File: config.mk
export PLATFORM = ihp-sg13g2
export DESIGN_NAME = uc_es_ctrl
export DESIGN_NICKNAME = d
export VERILOG_FILES = /design/src/rtl/uc_es_ctrl.sv
export SDC_FILE = /design/constraint.sdc
export NUM_CORES = 1
export LEC_CHECK = 0
export BUFFER_PORTS_ARGS = -buffer_cell sg13g2_buf_2
export CAP_MARGIN = 20
export CORE_AREA = 22 22 85 88
export CTS_BUF_LIST = sg13g2_buf_4 sg13g2_buf_8
export CTS_CLUSTER_DIAMETER = 40
export DETAILED_ROUTE_END_ITERATION = 10
export DIE_AREA = 0 0 107 110
export PLACE_DENSITY = 0.61
export RECOVER_POWER = 100
export SLEW_MARGIN = 30
export SYNTH_ARGS = -nofsm -noshare
export SYNTH_HDL_FRONTEND = slang
export SYNTH_SLANG_ARGS = --single-unit
File: constraint.sdc
create_clock -name clk -period 2.4 [get_ports clk]
set_input_delay 0.36 -clock clk [delete_from_list [all_inputs] [get_ports clk]]
set_output_delay 0.36 -clock clk [all_outputs]
set_load 0.05 [all_outputs]
File: src/rtl/uc_es_ctrl.sv
// Control unit for the single-cycle CPU with I/O: opcode decode plus IN/OUT
// handshake sequencing with PC stall, transfer timeout and a HALT state.
module uc_es_ctrl #(
    parameter int TO_W    = 8,
    parameter int TIMEOUT = 200
) (
    input  logic       clk,
    input  logic       reset,
    input  logic [5:0] opcode,
    input  logic       s_z,
    input  logic       in_valid,
    input  logic       out_ready,
    output logic       s_inc,
    output logic       s_inm,
    output logic       s_in,
    output logic       we3,
    output logic       wez,
    output logic [2:0] op_alu,
    output logic       pc_en,
    output logic       in_ack,
    output logic       out_valid,
    output logic       io_err,
    output logic       halted
);
    typedef enum logic [1:0] {RUN, WAIT_IN, WAIT_OUT, HALT} state_t;

    state_t            state, state_nxt;
    logic [TO_W-1:0]   cnt, cnt_nxt;
    logic              err_set;
    logic              we3_d, wez_d, pc_en_d, in_ack_d, out_valid_d, halted_d;

    logic is_in, is_out, is_halt, expired;
    assign is_in   = (opcode == 6'b001000);
    assign is_out  = (opcode == 6'b001001);
    assign is_halt = (opcode == 6'b001111);
    assign expired = (cnt == TO_W'(TIMEOUT));

    always_comb begin
        state_nxt   = state;
        cnt_nxt     = cnt;
        err_set     = 1'b0;
        s_inc       = 1'b1;
        s_inm       = 1'b0;
        s_in        = 1'b0;
        we3_d       = 1'b0;
        wez_d       = 1'b0;
        op_alu      = 3'b000;
        pc_en_d     = 1'b0;
        in_ack_d    = 1'b0;
        out_valid_d = 1'b0;
        halted_d    = 1'b0;
        case (state)
            RUN: begin
                if (is_in) begin
                    if (in_valid) begin
                        s_in     = 1'b1;
                        we3_d    = 1'b1;
                        in_ack_d = 1'b1;
                        pc_en_d  = 1'b1;
                    end else begin
                        state_nxt = WAIT_IN;
                        cnt_nxt   = TO_W'(1);
                    end
                end else if (is_out) begin
                    out_valid_d = 1'b1;
                    if (out_ready) begin
                        pc_en_d = 1'b1;
                    end else begin
                        state_nxt = WAIT_OUT;
                        cnt_nxt   = TO_W'(1);
                    end
                end else if (is_halt) begin
                    state_nxt = HALT;
                end else begin
                    pc_en_d = 1'b1;
                    if (opcode[5]) begin
                        op_alu = opcode[4:2];
                        we3_d  = 1'b1;
                        wez_d  = 1'b1;
                    end else if (opcode[5:2] == 4'b0000) begin
                        s_inm = 1'b1;
                        we3_d = 1'b1;
                    end else if (opcode == 6'b000100) begin
                        s_inc = 1'b0;
                    end else if (opcode == 6'b000101) begin
                        s_inc = ~s_z;
                    end else if (opcode == 6'b000110) begin
                        s_inc = s_z;
                    end
                end
            end
            WAIT_IN: begin
                if (in_valid) begin
                    s_in      = 1'b1;
                    we3_d     = 1'b1;
                    in_ack_d  = 1'b1;
                    pc_en_d   = 1'b1;
                    state_nxt = RUN;
                    cnt_nxt   = '0;
                end else if (expired) begin
                    // Abort: skip the instruction without writing anything
                    pc_en_d   = 1'b1;
                    err_set   = 1'b1;
                    state_nxt = RUN;
                    cnt_nxt   = '0;
                end else begin
                    cnt_nxt = cnt + TO_W'(1);
                end
            end
            WAIT_OUT: begin
                out_valid_d = 1'b1;
                if (out_ready) begin
                    pc_en_d   = 1'b1;
                    state_nxt = RUN;
                    cnt_nxt   = '0;
                end else if (expired) begin
                    pc_en_d   = 1'b1;
                    err_set   = 1'b1;
                    state_nxt = RUN;
                    cnt_nxt   = '0;
                end else begin
                    cnt_nxt = cnt + TO_W'(1);
                end
            end
            default: halted_d = 1'b1;
        endcase
    end

    // Reset gates the side-effecting lines combinationally so they drop at once
    assign pc_en     = reset & pc_en_d;
    assign we3       = reset & we3_d;
    assign wez       = reset & wez_d;
    assign in_ack    = reset & in_ack_d;
    assign out_valid = reset & out_valid_d;
    assign halted    = reset & halted_d;

    always_ff @(posedge clk or negedge reset) begin
        if (!reset) begin
            state  <= RUN;
            cnt    <= '0;
            io_err <= 1'b0;
        end else begin
            state <= state_nxt;
            cnt   <= cnt_nxt;
            if (err_set) io_err <= 1'b1;
        end
    end
endmodule

==> metrics.md, run 1 <==
| Metric | Value |
|---|---|
| Fin crit period | between 1500 and 2000 ps |
| Final setup fails | 0 |
| Vias in the first global route | ~960 |
| Critical Path Sink Type | output port |
| Post-DP Area | approximately 1800 um^2 |
| Area leader, netlist | dfrbpq_1 |
| Ys Warns | 1 |
| GP Congestion | 0.542 |
| MaxCap Viol Count | 0 |
| Worst Path Buf+Inv | 1 |
| Most frequent cells in the layout | 19 x buf_1, 13 x inv_1, 12 x nand3_1, 11 x dfrbpq_1 |
| Synth area leaders | dfrbpq_1 33%, nand3_1 6.6%, a21oi_1 4.4%, and2_1 4.4%, inv_1 4.0% |
| Clock latency on the worst-skew pair | around 170 ps |
| Die area | roughly 12,000 um^2 |
| Max-fanout violation count | 0 |
| I/O pin count | 24 |
| Yosys cell types | 29 |
| Core Box Area | just over 4000 um^2 |
| VDD IR-drop max | approximately 2.2 mV |
| Synth top area share | 32.9% |
| Tcrit/Tclk final | between 60 and 70% |
| 1st-iter DRT viols | 50 |
| Fin Setup TNS | 0 ps |
| Post-Synthesis Cell Area | roughly 1600 um^2 |
| Setup ws final | 772 ps |
| Port Buffer Count | 23 |
| CTS Buffer Depth | 2 |
| Setup Buffers After CTS | 0 |
| Layout cell share with drive strength beyond 1 | a little under a tenth |
| Largest family of logic cells by synthesized area | simple AND/OR/NAND/NOR gates |
| Metal4 wire len | around 54 um |
| Die width | between 100 and 150 um |
| Initial antenna violation count | 0 |
| DR WL Metal3 | around 1700 um |
| Clock transition at the registers of the reported paths | 40 ps |
| Root Driver | buf_4 |
| FILL cells | about 270 |
| Final net count | about 160 |
| PwrDens | about 420 nW/um^2 |
| Status | complete, no violations |
| #FFs+latches synth | 11 |
| Crit path max-delay cell type | and4_1 |
| FP Rows | 17 |
| Fmax | 614 MHz |
| Skew final | 5.87 ps |
| Drt first pass iters | 4 |
| CTS tree | done |
| CP arrival | about 1300 ps |
| Post-synthesis cell count | approximately 120 |
| First-pass GRT wire length | about 5600 um |
| Syn Nets | 130 |
| WP data required | ~2000 ps |
| DR WL/cell | roughly 23 um |
| Reg2Reg Setup Slack | 1220 ps |
| Total Wirelength | roughly 3400 um |
| GR Util All Layers | under 10% |
| RSZ-0062 raised after global routing | false |
| Proportion of synthesized area in mux cells | under 10% |
| Post-cts sizing count | 0 |
| Slew Limit Fails | 0 |
| Ys flop type | dfrbpq_1 |
| Clk sinks | 11 |
| Largest net degree at the start of global routing | 9 |
| Synth-to-layout area growth | 10.5% |
| CP Max Fanout | 8 |
| Pin slew with the least headroom to its limit | about 360 ps |
| Register area share after synthesis | between 30% and 40% |
| H-tree levels | 1 |
| Min-delay worst type | reg2reg |
| Die H | 110 um |
| Xor-xnor portion of the synthesized cell area | between 1.5 and 2% |
| Commonest non-fill, non-tap cell in the layout | buf_1 |
| Final instance area | 1810 um^2 |
| Detailed placement HPWL | 2780 um |
| Leakage dissipation | 142 nW |
| Post-synthesis compound-gate area fraction | around 14% |
| DR vias/cell | around 6.3 |
| Crit path max-delay family | simple AND/OR/NAND/NOR gates |
| Crit-path cells | nor4_1 -> and4_1 -> o21ai_1 -> nand3_1 -> buf_1 |
| Starting Density | 40.5% |
| Gr ovfl total | 0 |
| DP Worst Slack | 930 ps |
| Residual DRC | 0 |
| Type of element launching the critical path | register |
| Relative slew slack | between 80 and 90% |
| Post-synthesis simple-gate area fraction | roughly two fifths |
| WS Path Type | reg2out |
| Final Util | between 40% and 50% |
| CTS Buf Count | 3 |
| Final hold vios | 0 |
| CTS Hold Buffers Added | 0 |
| Post-route ant nets | 0 |
| Post-Syn Area per Cell | between 10 and 15 um^2 |
| N_taps | 0 |
| Ant. Diodes | 0 |
| Metal2 WL | roughly 1700 um |
| Total via count in the routed design | roughly 920 |
| Slowest Stage Delay on Critical Path | 280 ps |
==> per-layer routing <==
metal | global-route usage [%] | vias up | part of all wire, %
Metal4 | 0 | 0 | 1.6
Metal2 | 10.2 | 419 | 50
Metal1 | - | 492 | -
Metal3 | 6.97 | 12 | 48
Metal5 | 0 | - | 0
==> flip-flops by register name, indices dropped and copies added (netlist names) <==
register,count
cnt,8
state,2
io_err,1
==> worst paths after layout <==
path	from	to	cells after the start
max in group asynchronous	reset	cnt[1]	2
min reg2reg	io_err	io_err	1
min in group asynchronous	reset	cnt[6]	2
min	io_err	io_err	1
max	cnt[0]	pc_en	5
max reg2reg	cnt[0]	cnt[0]	4
==> synthesized netlist by cell type (3+ instances only) <==
cell type / instances
nand3_1: 12
nand4_1: 5
or4_1: 3
nor3_1: 5
inv_1: 12
nand2b_1: 4
a22oi_1: 4
dfrbpq_1: 11
nor2b_1: 4
a221oi_1: 3
mux2_1: 3
a21oi_1: 8
nand2_1: 6
o21ai_1: 5
and2_1: 8
nor2_1: 9
==> through the flow <==
| step | hold slack, ps | total power (W) | instances |
|---|---|---|---|
| 2_1_floorplan | 303 | 0.000645 | 119 |
| 3_3_place_gp | 276 | 0.000688 | 143 |
| 3_5_place_dp | 277 | 0.000689 | 143 |
| 4_1_cts | 288 | 0.000777 | 147 |
| 5_1_grt | 299 | 0.000804 | 147 |
| 6_report | 280 | 0.000759 | 147 |
==> logic make-up after synthesis <==
logic type,count (synthesis)
muxes,3
buffers and inverters,16
xor gates and xnor gates,2
DFF,11
and+or+nand+nor,65
AOI/OAI and AO/OA,22
==> power breakdown <==
group          switching (W)  total (W)  internal, W
clock network      0.0000402  0.0000876    0.0000472
registers          0.0000291   0.000334     0.000305
logic               0.000222   0.000338     0.000116
total               0.000291   0.000759     0.000468
==> cell type report <==
class	instances	area, um^2	share of cell area, %
Inverter	12	65.3	3.61
Sequential cell	11	539	29.8
Clock inverter	1	5.44	0.301
Timing Repair Buffer	28	220	12.1
Multi-Input combinational cell	92	938	51.8
Clock buffer	3	43.5	2.40
(Power assumes the default switching activity.)
==> inputs of run 2 (changes only) <==
clock period = 1.58 ns   (was 2.4 ns; I/O delays follow)
==> run 2 against run 1 <==
Net effect: critical path type unchanged; global-route usage grew 0.063 points; via count is 1.5% higher; count of clock-buffer cells in the layout unchanged; worst setup slack worse by 650 ps; die area unchanged; sequential share of layout area fell by 0.18 points.
==> metrics.md, run 2 (synthesis gave the netlist of run 1 again) <==
| Metric | Value |
|---|---|
| Status | complete, no violations (unchanged) |
| Final hold vios | 0 (unchanged) |
| Post-DP Area | 1810 um^2 (was 1800 um^2) |
| Residual DRC | 0 (unchanged) |
| Starting Density | 40.5% (unchanged) |
| Post-cts sizing count | 0 (unchanged) |
| PwrDens | 641 nW/um^2 (was 419 nW/um^2) |
| Relative slew slack | 85.2% (was 85.6%) |
| Skew final | 2.25 ps (was 5.87 ps) |
| Post-route ant nets | 0 (unchanged) |
| WS Path Type | reg2out (unchanged) |
| FP Rows | 17 (unchanged) |
| Core Box Area | 4040 um^2 (unchanged) |
| Layout cell share with drive strength beyond 1 | 11.6% (was 9.52%) |
| Largest regs | cnt (8), state (2), io_err (1) (unchanged) |
| Die width | 107 um (unchanged) |
| RSZ-0062 raised after global routing | false (unchanged) |
| Synth-to-layout area growth | 11.2% (was 10.5%) |
| Root Driver | buf_4 (unchanged) |
| CP arrival | 1230 ps (was 1270 ps) |
| Detailed placement HPWL | 2920 um (was 2780 um) |
| Leakage dissipation | 144 nW (was 142 nW) |
| Fin Setup TNS | 0 ps (unchanged) |
| H-tree levels | 1 (unchanged) |
| Area occupied by multi-input gates | 945 um^2 (was 938 um^2) |
| DR WL/cell | 24.2 um (was 23.2 um) |
| Fmax | around 700 MHz |
| Slew Limit Fails | 0 (unchanged) |
| WP data required | 1340 ps (was 2040 ps) |
| Min-delay worst type | reg2reg (unchanged) |
| Clock transition at the registers of the reported paths | 40 ps (about the same) |
| GR Util All Layers | 4.28% (was 4.21%) |
| Vias in the first global route | 936 (was 955) |
| Most frequent cells in the layout | 17 x buf_1, 13 x inv_1, 12 x nand3_1, 11 x dfrbpq_1, 11 x buf_2 (was 19 x buf_1, 13 x inv_1, 12 x nand3_1, 11 x dfrbpq_1) |
| CP Max Fanout | 8 (unchanged) |
| VDD IR-drop max | 2.53 mV (was 2.24 mV) |
| CTS Buf Count | 3 (unchanged) |
| Critical Path Sink Type | output port (unchanged) |
| Pin slew with the least headroom to its limit | 371 ps (was 360 ps) |
| I/O pin count | 24 (unchanged) |
| Total via count in the routed design | 937 (was 923) |
| Total Wirelength | 3560 um (was 3410 um) |
| 1st-iter DRT viols | 50 (unchanged) |
| Port Buffer Count | 23 (unchanged) |
| Ant. Diodes | 0 (unchanged) |
| N_taps | 0 (unchanged) |
| Final net count | 159 (unchanged) |
| Type of element launching the critical path | register (unchanged) |
| Pwr Total | 0.00117 W (was 0.000759 W) |
| Fin crit period | 1460 ps |
| Register with the most flip-flops | cnt (unchanged) |
| Die area | 11,800 um^2 (unchanged) |
| MaxCap Viol Count | 0 (unchanged) |
| GP Congestion | 0.547 (was 0.542) |
| Reg area | 539 um^2 (unchanged) |
| First-pass GRT wire length | 5520 um (was 5590 um) |
| Largest register FFs | 8 (unchanged) |
| FILL cells | 259 (was 274) |
| Drt first pass iters | 4 (unchanged) |
| DR vias/cell | 6.37 (was 6.28) |
| Gr ovfl total | 0 (unchanged) |
| Die H | 110 um (unchanged) |
| Final setup fails | 0 (unchanged) |
| CTS Buffer Depth | 2 (unchanged) |
| Setup Buffers After CTS | 0 (unchanged) |
| Largest net degree at the start of global routing | 9 (unchanged) |
| Max-fanout violation count | 0 (unchanged) |
| Final instance area | 1820 um^2 (was 1810 um^2) |
| Clock latency on the worst-skew pair | 170 ps (about the same) |
| Commonest non-fill, non-tap cell in the layout | buf_1 (unchanged) |
| Tcrit/Tclk final | between 90% and 100% |
| Clk sinks | 11 (unchanged) |
| CTS Hold Buffers Added | 0 (unchanged) |
| Initial antenna violation count | 0 (unchanged) |
| CTS tree | done (unchanged) |
| Final Util | 45.1% (was 44.8%) |
run 2: critical path: stages (launching register included):
cell,delay (ps)
dfrbpq_1,200
buf_1,140
or2_1,190
nor2_1,180
and2_1,140
buf_1,210
run 2: routing by layer:
layer | share of wire, % | track usage (%) | wire length [um]
Metal5 | 0 | 0 | 0
Metal2 | 51 | 10.5 | 1820
Metal4 | 1.9 | 0 | 67
Metal3 | 47 | 7.01 | 1660
run 2: metrics by stage:
step / instances / worst slack [ps] / hold slack [ps]
after floorplan: 119 / 169 / 303
after global placement: 143 / 352 / 271
after detailed placement: 143 / 320 / 276
after CTS: 147 / 123 / 262
after global routing: 147 / 42.2 / 296
final: 147 / 118 / 283
run 2: final cells by class:
cell class	instances	area share, %
clock inverters	1	0.299
repair buffers	28	12.3
clock buffers	3	2.39
multi-input cells	92	51.9
inverters	12	3.59
flip-flops and latches	11	29.6
run 2: path summary, 6_finish.rpt:
kind,start,to,slack [ps],cells past startpoint
worst max register to register,cnt[0],state[1],390,4
worst max-delay path,state[1],op_alu[2],120,5
worst min-delay path,io_err,io_err,280,1
min in group asynchronous,reset,cnt[6],310,1
worst min register to register,io_err,io_err,280,1
max in group asynchronous,reset,cnt[1],820,3
run 2: where the power goes:
| part | internal, W | total [W] | switching (W) |
|---|---|---|---|
| clock | 0.0000717 | 0.000133 | 0.0000609 |
| sequential | 0.000463 | 0.000512 | 0.0000484 |
| combinational | 0.000180 | 0.000523 | 0.000342 |
==> inputs of run 3 (changes only) <==
==> constraint.sdc (replaced) <==
create_clock -name clk -period 1.82 [get_ports clk]
set_input_delay 0.091 -clock clk [delete_from_list [all_inputs] [get_ports clk]]
set_output_delay 0.091 -clock clk [all_outputs]
set_load 0.05 [all_outputs]
==> run 3 against run 2 <==
Net effect: die area unchanged; design area down 0.60%; sequential share of layout area up 0.18 points; largest cell class unchanged; count of clock-buffer cells in the layout unchanged.
==> metrics.md, run 3 (synthesis gave the netlist of run 1 again) <==
| Metric | Value |
|---|---|
| Total Wirelength | 3500 um (was 3560 um) |
| Fin crit period | roughly 1400 ps |
| Status | complete, no violations (unchanged) |
| Final hold vios | 0 (unchanged) |
| GR Util All Layers | 4.30% (was 4.28%) |
| Metal2 WL | 1750 um (was 1820 um) |
| Min-delay worst type | in2async (was reg2reg) |
| Metal4 wire len | 73 um (was 67 um) |
| Fin Setup TNS | 0 ps (unchanged) |
| Post-cts sizing count | 0 (unchanged) |
| Tcrit/Tclk final | 74.4% |
| Relative slew slack | 86.5% (was 85.2%) |
| Pin slew with the least headroom to its limit | 339 ps (was 371 ps) |
| CTS Hold Buffers Added | 0 (unchanged) |
| PwrDens | 556 nW/um^2 (was 641 nW/um^2) |
| Clock transition at the registers of the reported paths | 40 ps (about the same) |
| DR WL/cell | 23.8 um (was 24.2 um) |
| Most frequent cells in the layout | 19 x buf_1, 13 x inv_1, 12 x nand3_1, 11 x dfrbpq_1 (was 17 x buf_1, 13 x inv_1, 12 x nand3_1, 11 x dfrbpq_1, 11 x buf_2) |
| Origin of the critical flop-to-flop path | cnt[1] (was cnt[0]) |
| Crit. Startpoint | cnt[1] (was state[1]) |
| Clk sinks | 11 (unchanged) |
| Reg2reg path depth | 4 (unchanged) |
| Gr ovfl total | 0 (unchanged) |
| FILL cells | 272 (was 259) |
| Type of element launching the critical path | register (unchanged) |
| CTS Buffer Depth | 2 (unchanged) |
| Die area | 11,800 um^2 (unchanged) |
| RSZ-0062 raised after global routing | false (unchanged) |
| Largest regs | cnt (8), state (2), io_err (1) (unchanged) |
| DP Worst Slack | 693 ps (was 320 ps) |
| H-tree levels | 1 (unchanged) |
| 1st-iter DRT viols | 56 (was 50) |
| Port Buffer Count | 23 (unchanged) |
| MaxCap Viol Count | 0 (unchanged) |
| Residual DRC | 0 (unchanged) |
| Internal power | 0.000617 W (was 0.000715 W) |
| Sw frac | 38.7% (about the same) |
| Vias in the first global route | 975 (was 936) |
| Leakage dissipation | 142 nW (was 144 nW) |
| First-pass GRT wire length | 5670 um (was 5520 um) |
| Core Box Area | 4040 um^2 (unchanged) |
| Die width | 107 um (unchanged) |
| CP Max Fanout | 8 (unchanged) |
| Area occupied by multi-input gates | 938 um^2 (was 945 um^2) |
| Fmax | 739 MHz |
| Detailed placement HPWL | 2820 um (was 2920 um) |
| WS Path Type | reg2out (unchanged) |
| Combinational share of power | 44.8% (about the same) |
| CTS Buf Count | 3 (unchanged) |
| CP Capture Point | pc_en (was op_alu[2]) |
| Largest net degree at the start of global routing | 9 (unchanged) |
| Sequential power share | 44.0% (was 43.8%) |
| Setup Buffers After CTS | 0 (unchanged) |
| Largest register FFs | 8 (unchanged) |
| R2r endpoint | state[0] (was state[1]) |
| Ant. Diodes | 0 (unchanged) |
| FP Rows | 17 (unchanged) |
| I/O pin count | 24 (unchanged) |
| Reg area | 539 um^2 (unchanged) |
| Pwr Total | 0.00101 W (was 0.00117 W) |
| Final net count | 159 (unchanged) |
| Max Used Layer | Metal4 (unchanged) |
| Post-route ant nets | 0 (unchanged) |
| Skew final | 0.915 ps (was 2.25 ps) |
| WP data required | 1730 ps (was 1340 ps) |
| GP Congestion | 0.553 (was 0.547) |
| Layout cell share with drive strength beyond 1 | 9.52% (was 11.6%) |
| DR vias/cell | 6.33 (was 6.37) |
| Max-fanout violation count | 0 (unchanged) |
| Register with the most flip-flops | cnt (unchanged) |
| Slew Limit Fails | 0 (unchanged) |
| Root Driver | buf_4 (unchanged) |
| Clock latency on the worst-skew pair | 170 ps (about the same) |
| DR WL Metal3 | 1670 um (was 1660 um) |
| Die H | 110 um (unchanged) |
| CTS tree | done (unchanged) |
| Drt first pass iters | 4 (unchanged) |
| Critical Path Sink Type | output port (unchanged) |
| Commonest non-fill, non-tap cell in the layout | buf_1 (unchanged) |
| Synth-to-layout area growth | 10.5% (was 11.2%) |
| Reg2Reg Setup Slack | 670 ps (was 390 ps) |
| Clock power frac | 11.2% (was 11.4%) |
| Starting Density | 40.5% (unchanged) |
| CP arrival | 1260 ps (was 1230 ps) |
| Final setup fails | 0 (unchanged) |
| Switching Power | 0.000390 W (was 0.000452 W) |
| Setup ws final | 467 ps (was 118 ps) |
| N_taps | 0 (unchanged) |
| Initial antenna violation count | 0 (unchanged) |
| Total via count in the routed design | 930 (was 937) |
| VDD IR-drop max | 6.34 mV (was 2.53 mV) |
[run 3: area by class of cell]
type,count,area share (%)
clock buffers,3,2.40
repair buffers,28,12.1
clock inverters,1,0.301
inverters,12,3.61
flip-flops and latches,11,29.8
multi-input cells,92,51.8
[run 3: power by group through the flow]
stage | Combinational (W) | Clock [W] | Sequential, W
final | 0.000451 | 0.000113 | 0.000443
after global routing | 0.000495 | 0.000122 | 0.000447
after detailed placement | 0.000464 | 0 | 0.000448
after global placement | 0.000458 | 0 | 0.000445
after floorplan | 0.000412 | 0 | 0.000439
after CTS | 0.000469 | 0.000115 | 0.000445
[run 3: how the worst min path moves through the flow]
| stage | end | slack [ps] | cells past startpoint |
|---|---|---|---|
| floorplan | cnt[0] | 190 | 0 |
| global placement | io_err | 270 | 1 |
| detailed placement | io_err | 280 | 1 |
| CTS | cnt[5] | 120 | 1 |
| global route | cnt[5] | 170 | 1 |
| finish | cnt[5] | 150 | 1 |
[run 3: routing by layer]
metal | vias to the layer above | global-route usage, %
Metal1 | 491 | -
Metal2 | 418 | 10.4
Metal3 | 21 | 7.10
Metal4 | 0 | 0
Metal5 | - | 0
[run 3: stage by stage]
stage | cell area, um^2 | utilization, % | cells | hold slack, ps
2_1_floorplan | 1640 | - | 119 | 188
3_3_place_gp | 1800 | 44.5 | 143 | 275
3_5_place_dp | 1800 | 44.5 | 143 | 282
4_1_cts | 1850 | 45.7 | 147 | 116
5_1_grt | 1810 | 44.8 | 147 | 171
6_report | 1810 | 44.8 | 147 | 153
[run 3: critical path, stage by stage (launching register included)]
cell and delay (ps):
dfrbpq_1 240, nor4_1 220, and4_1 280, o21ai_1 90, nand3_1 50, buf_1 210
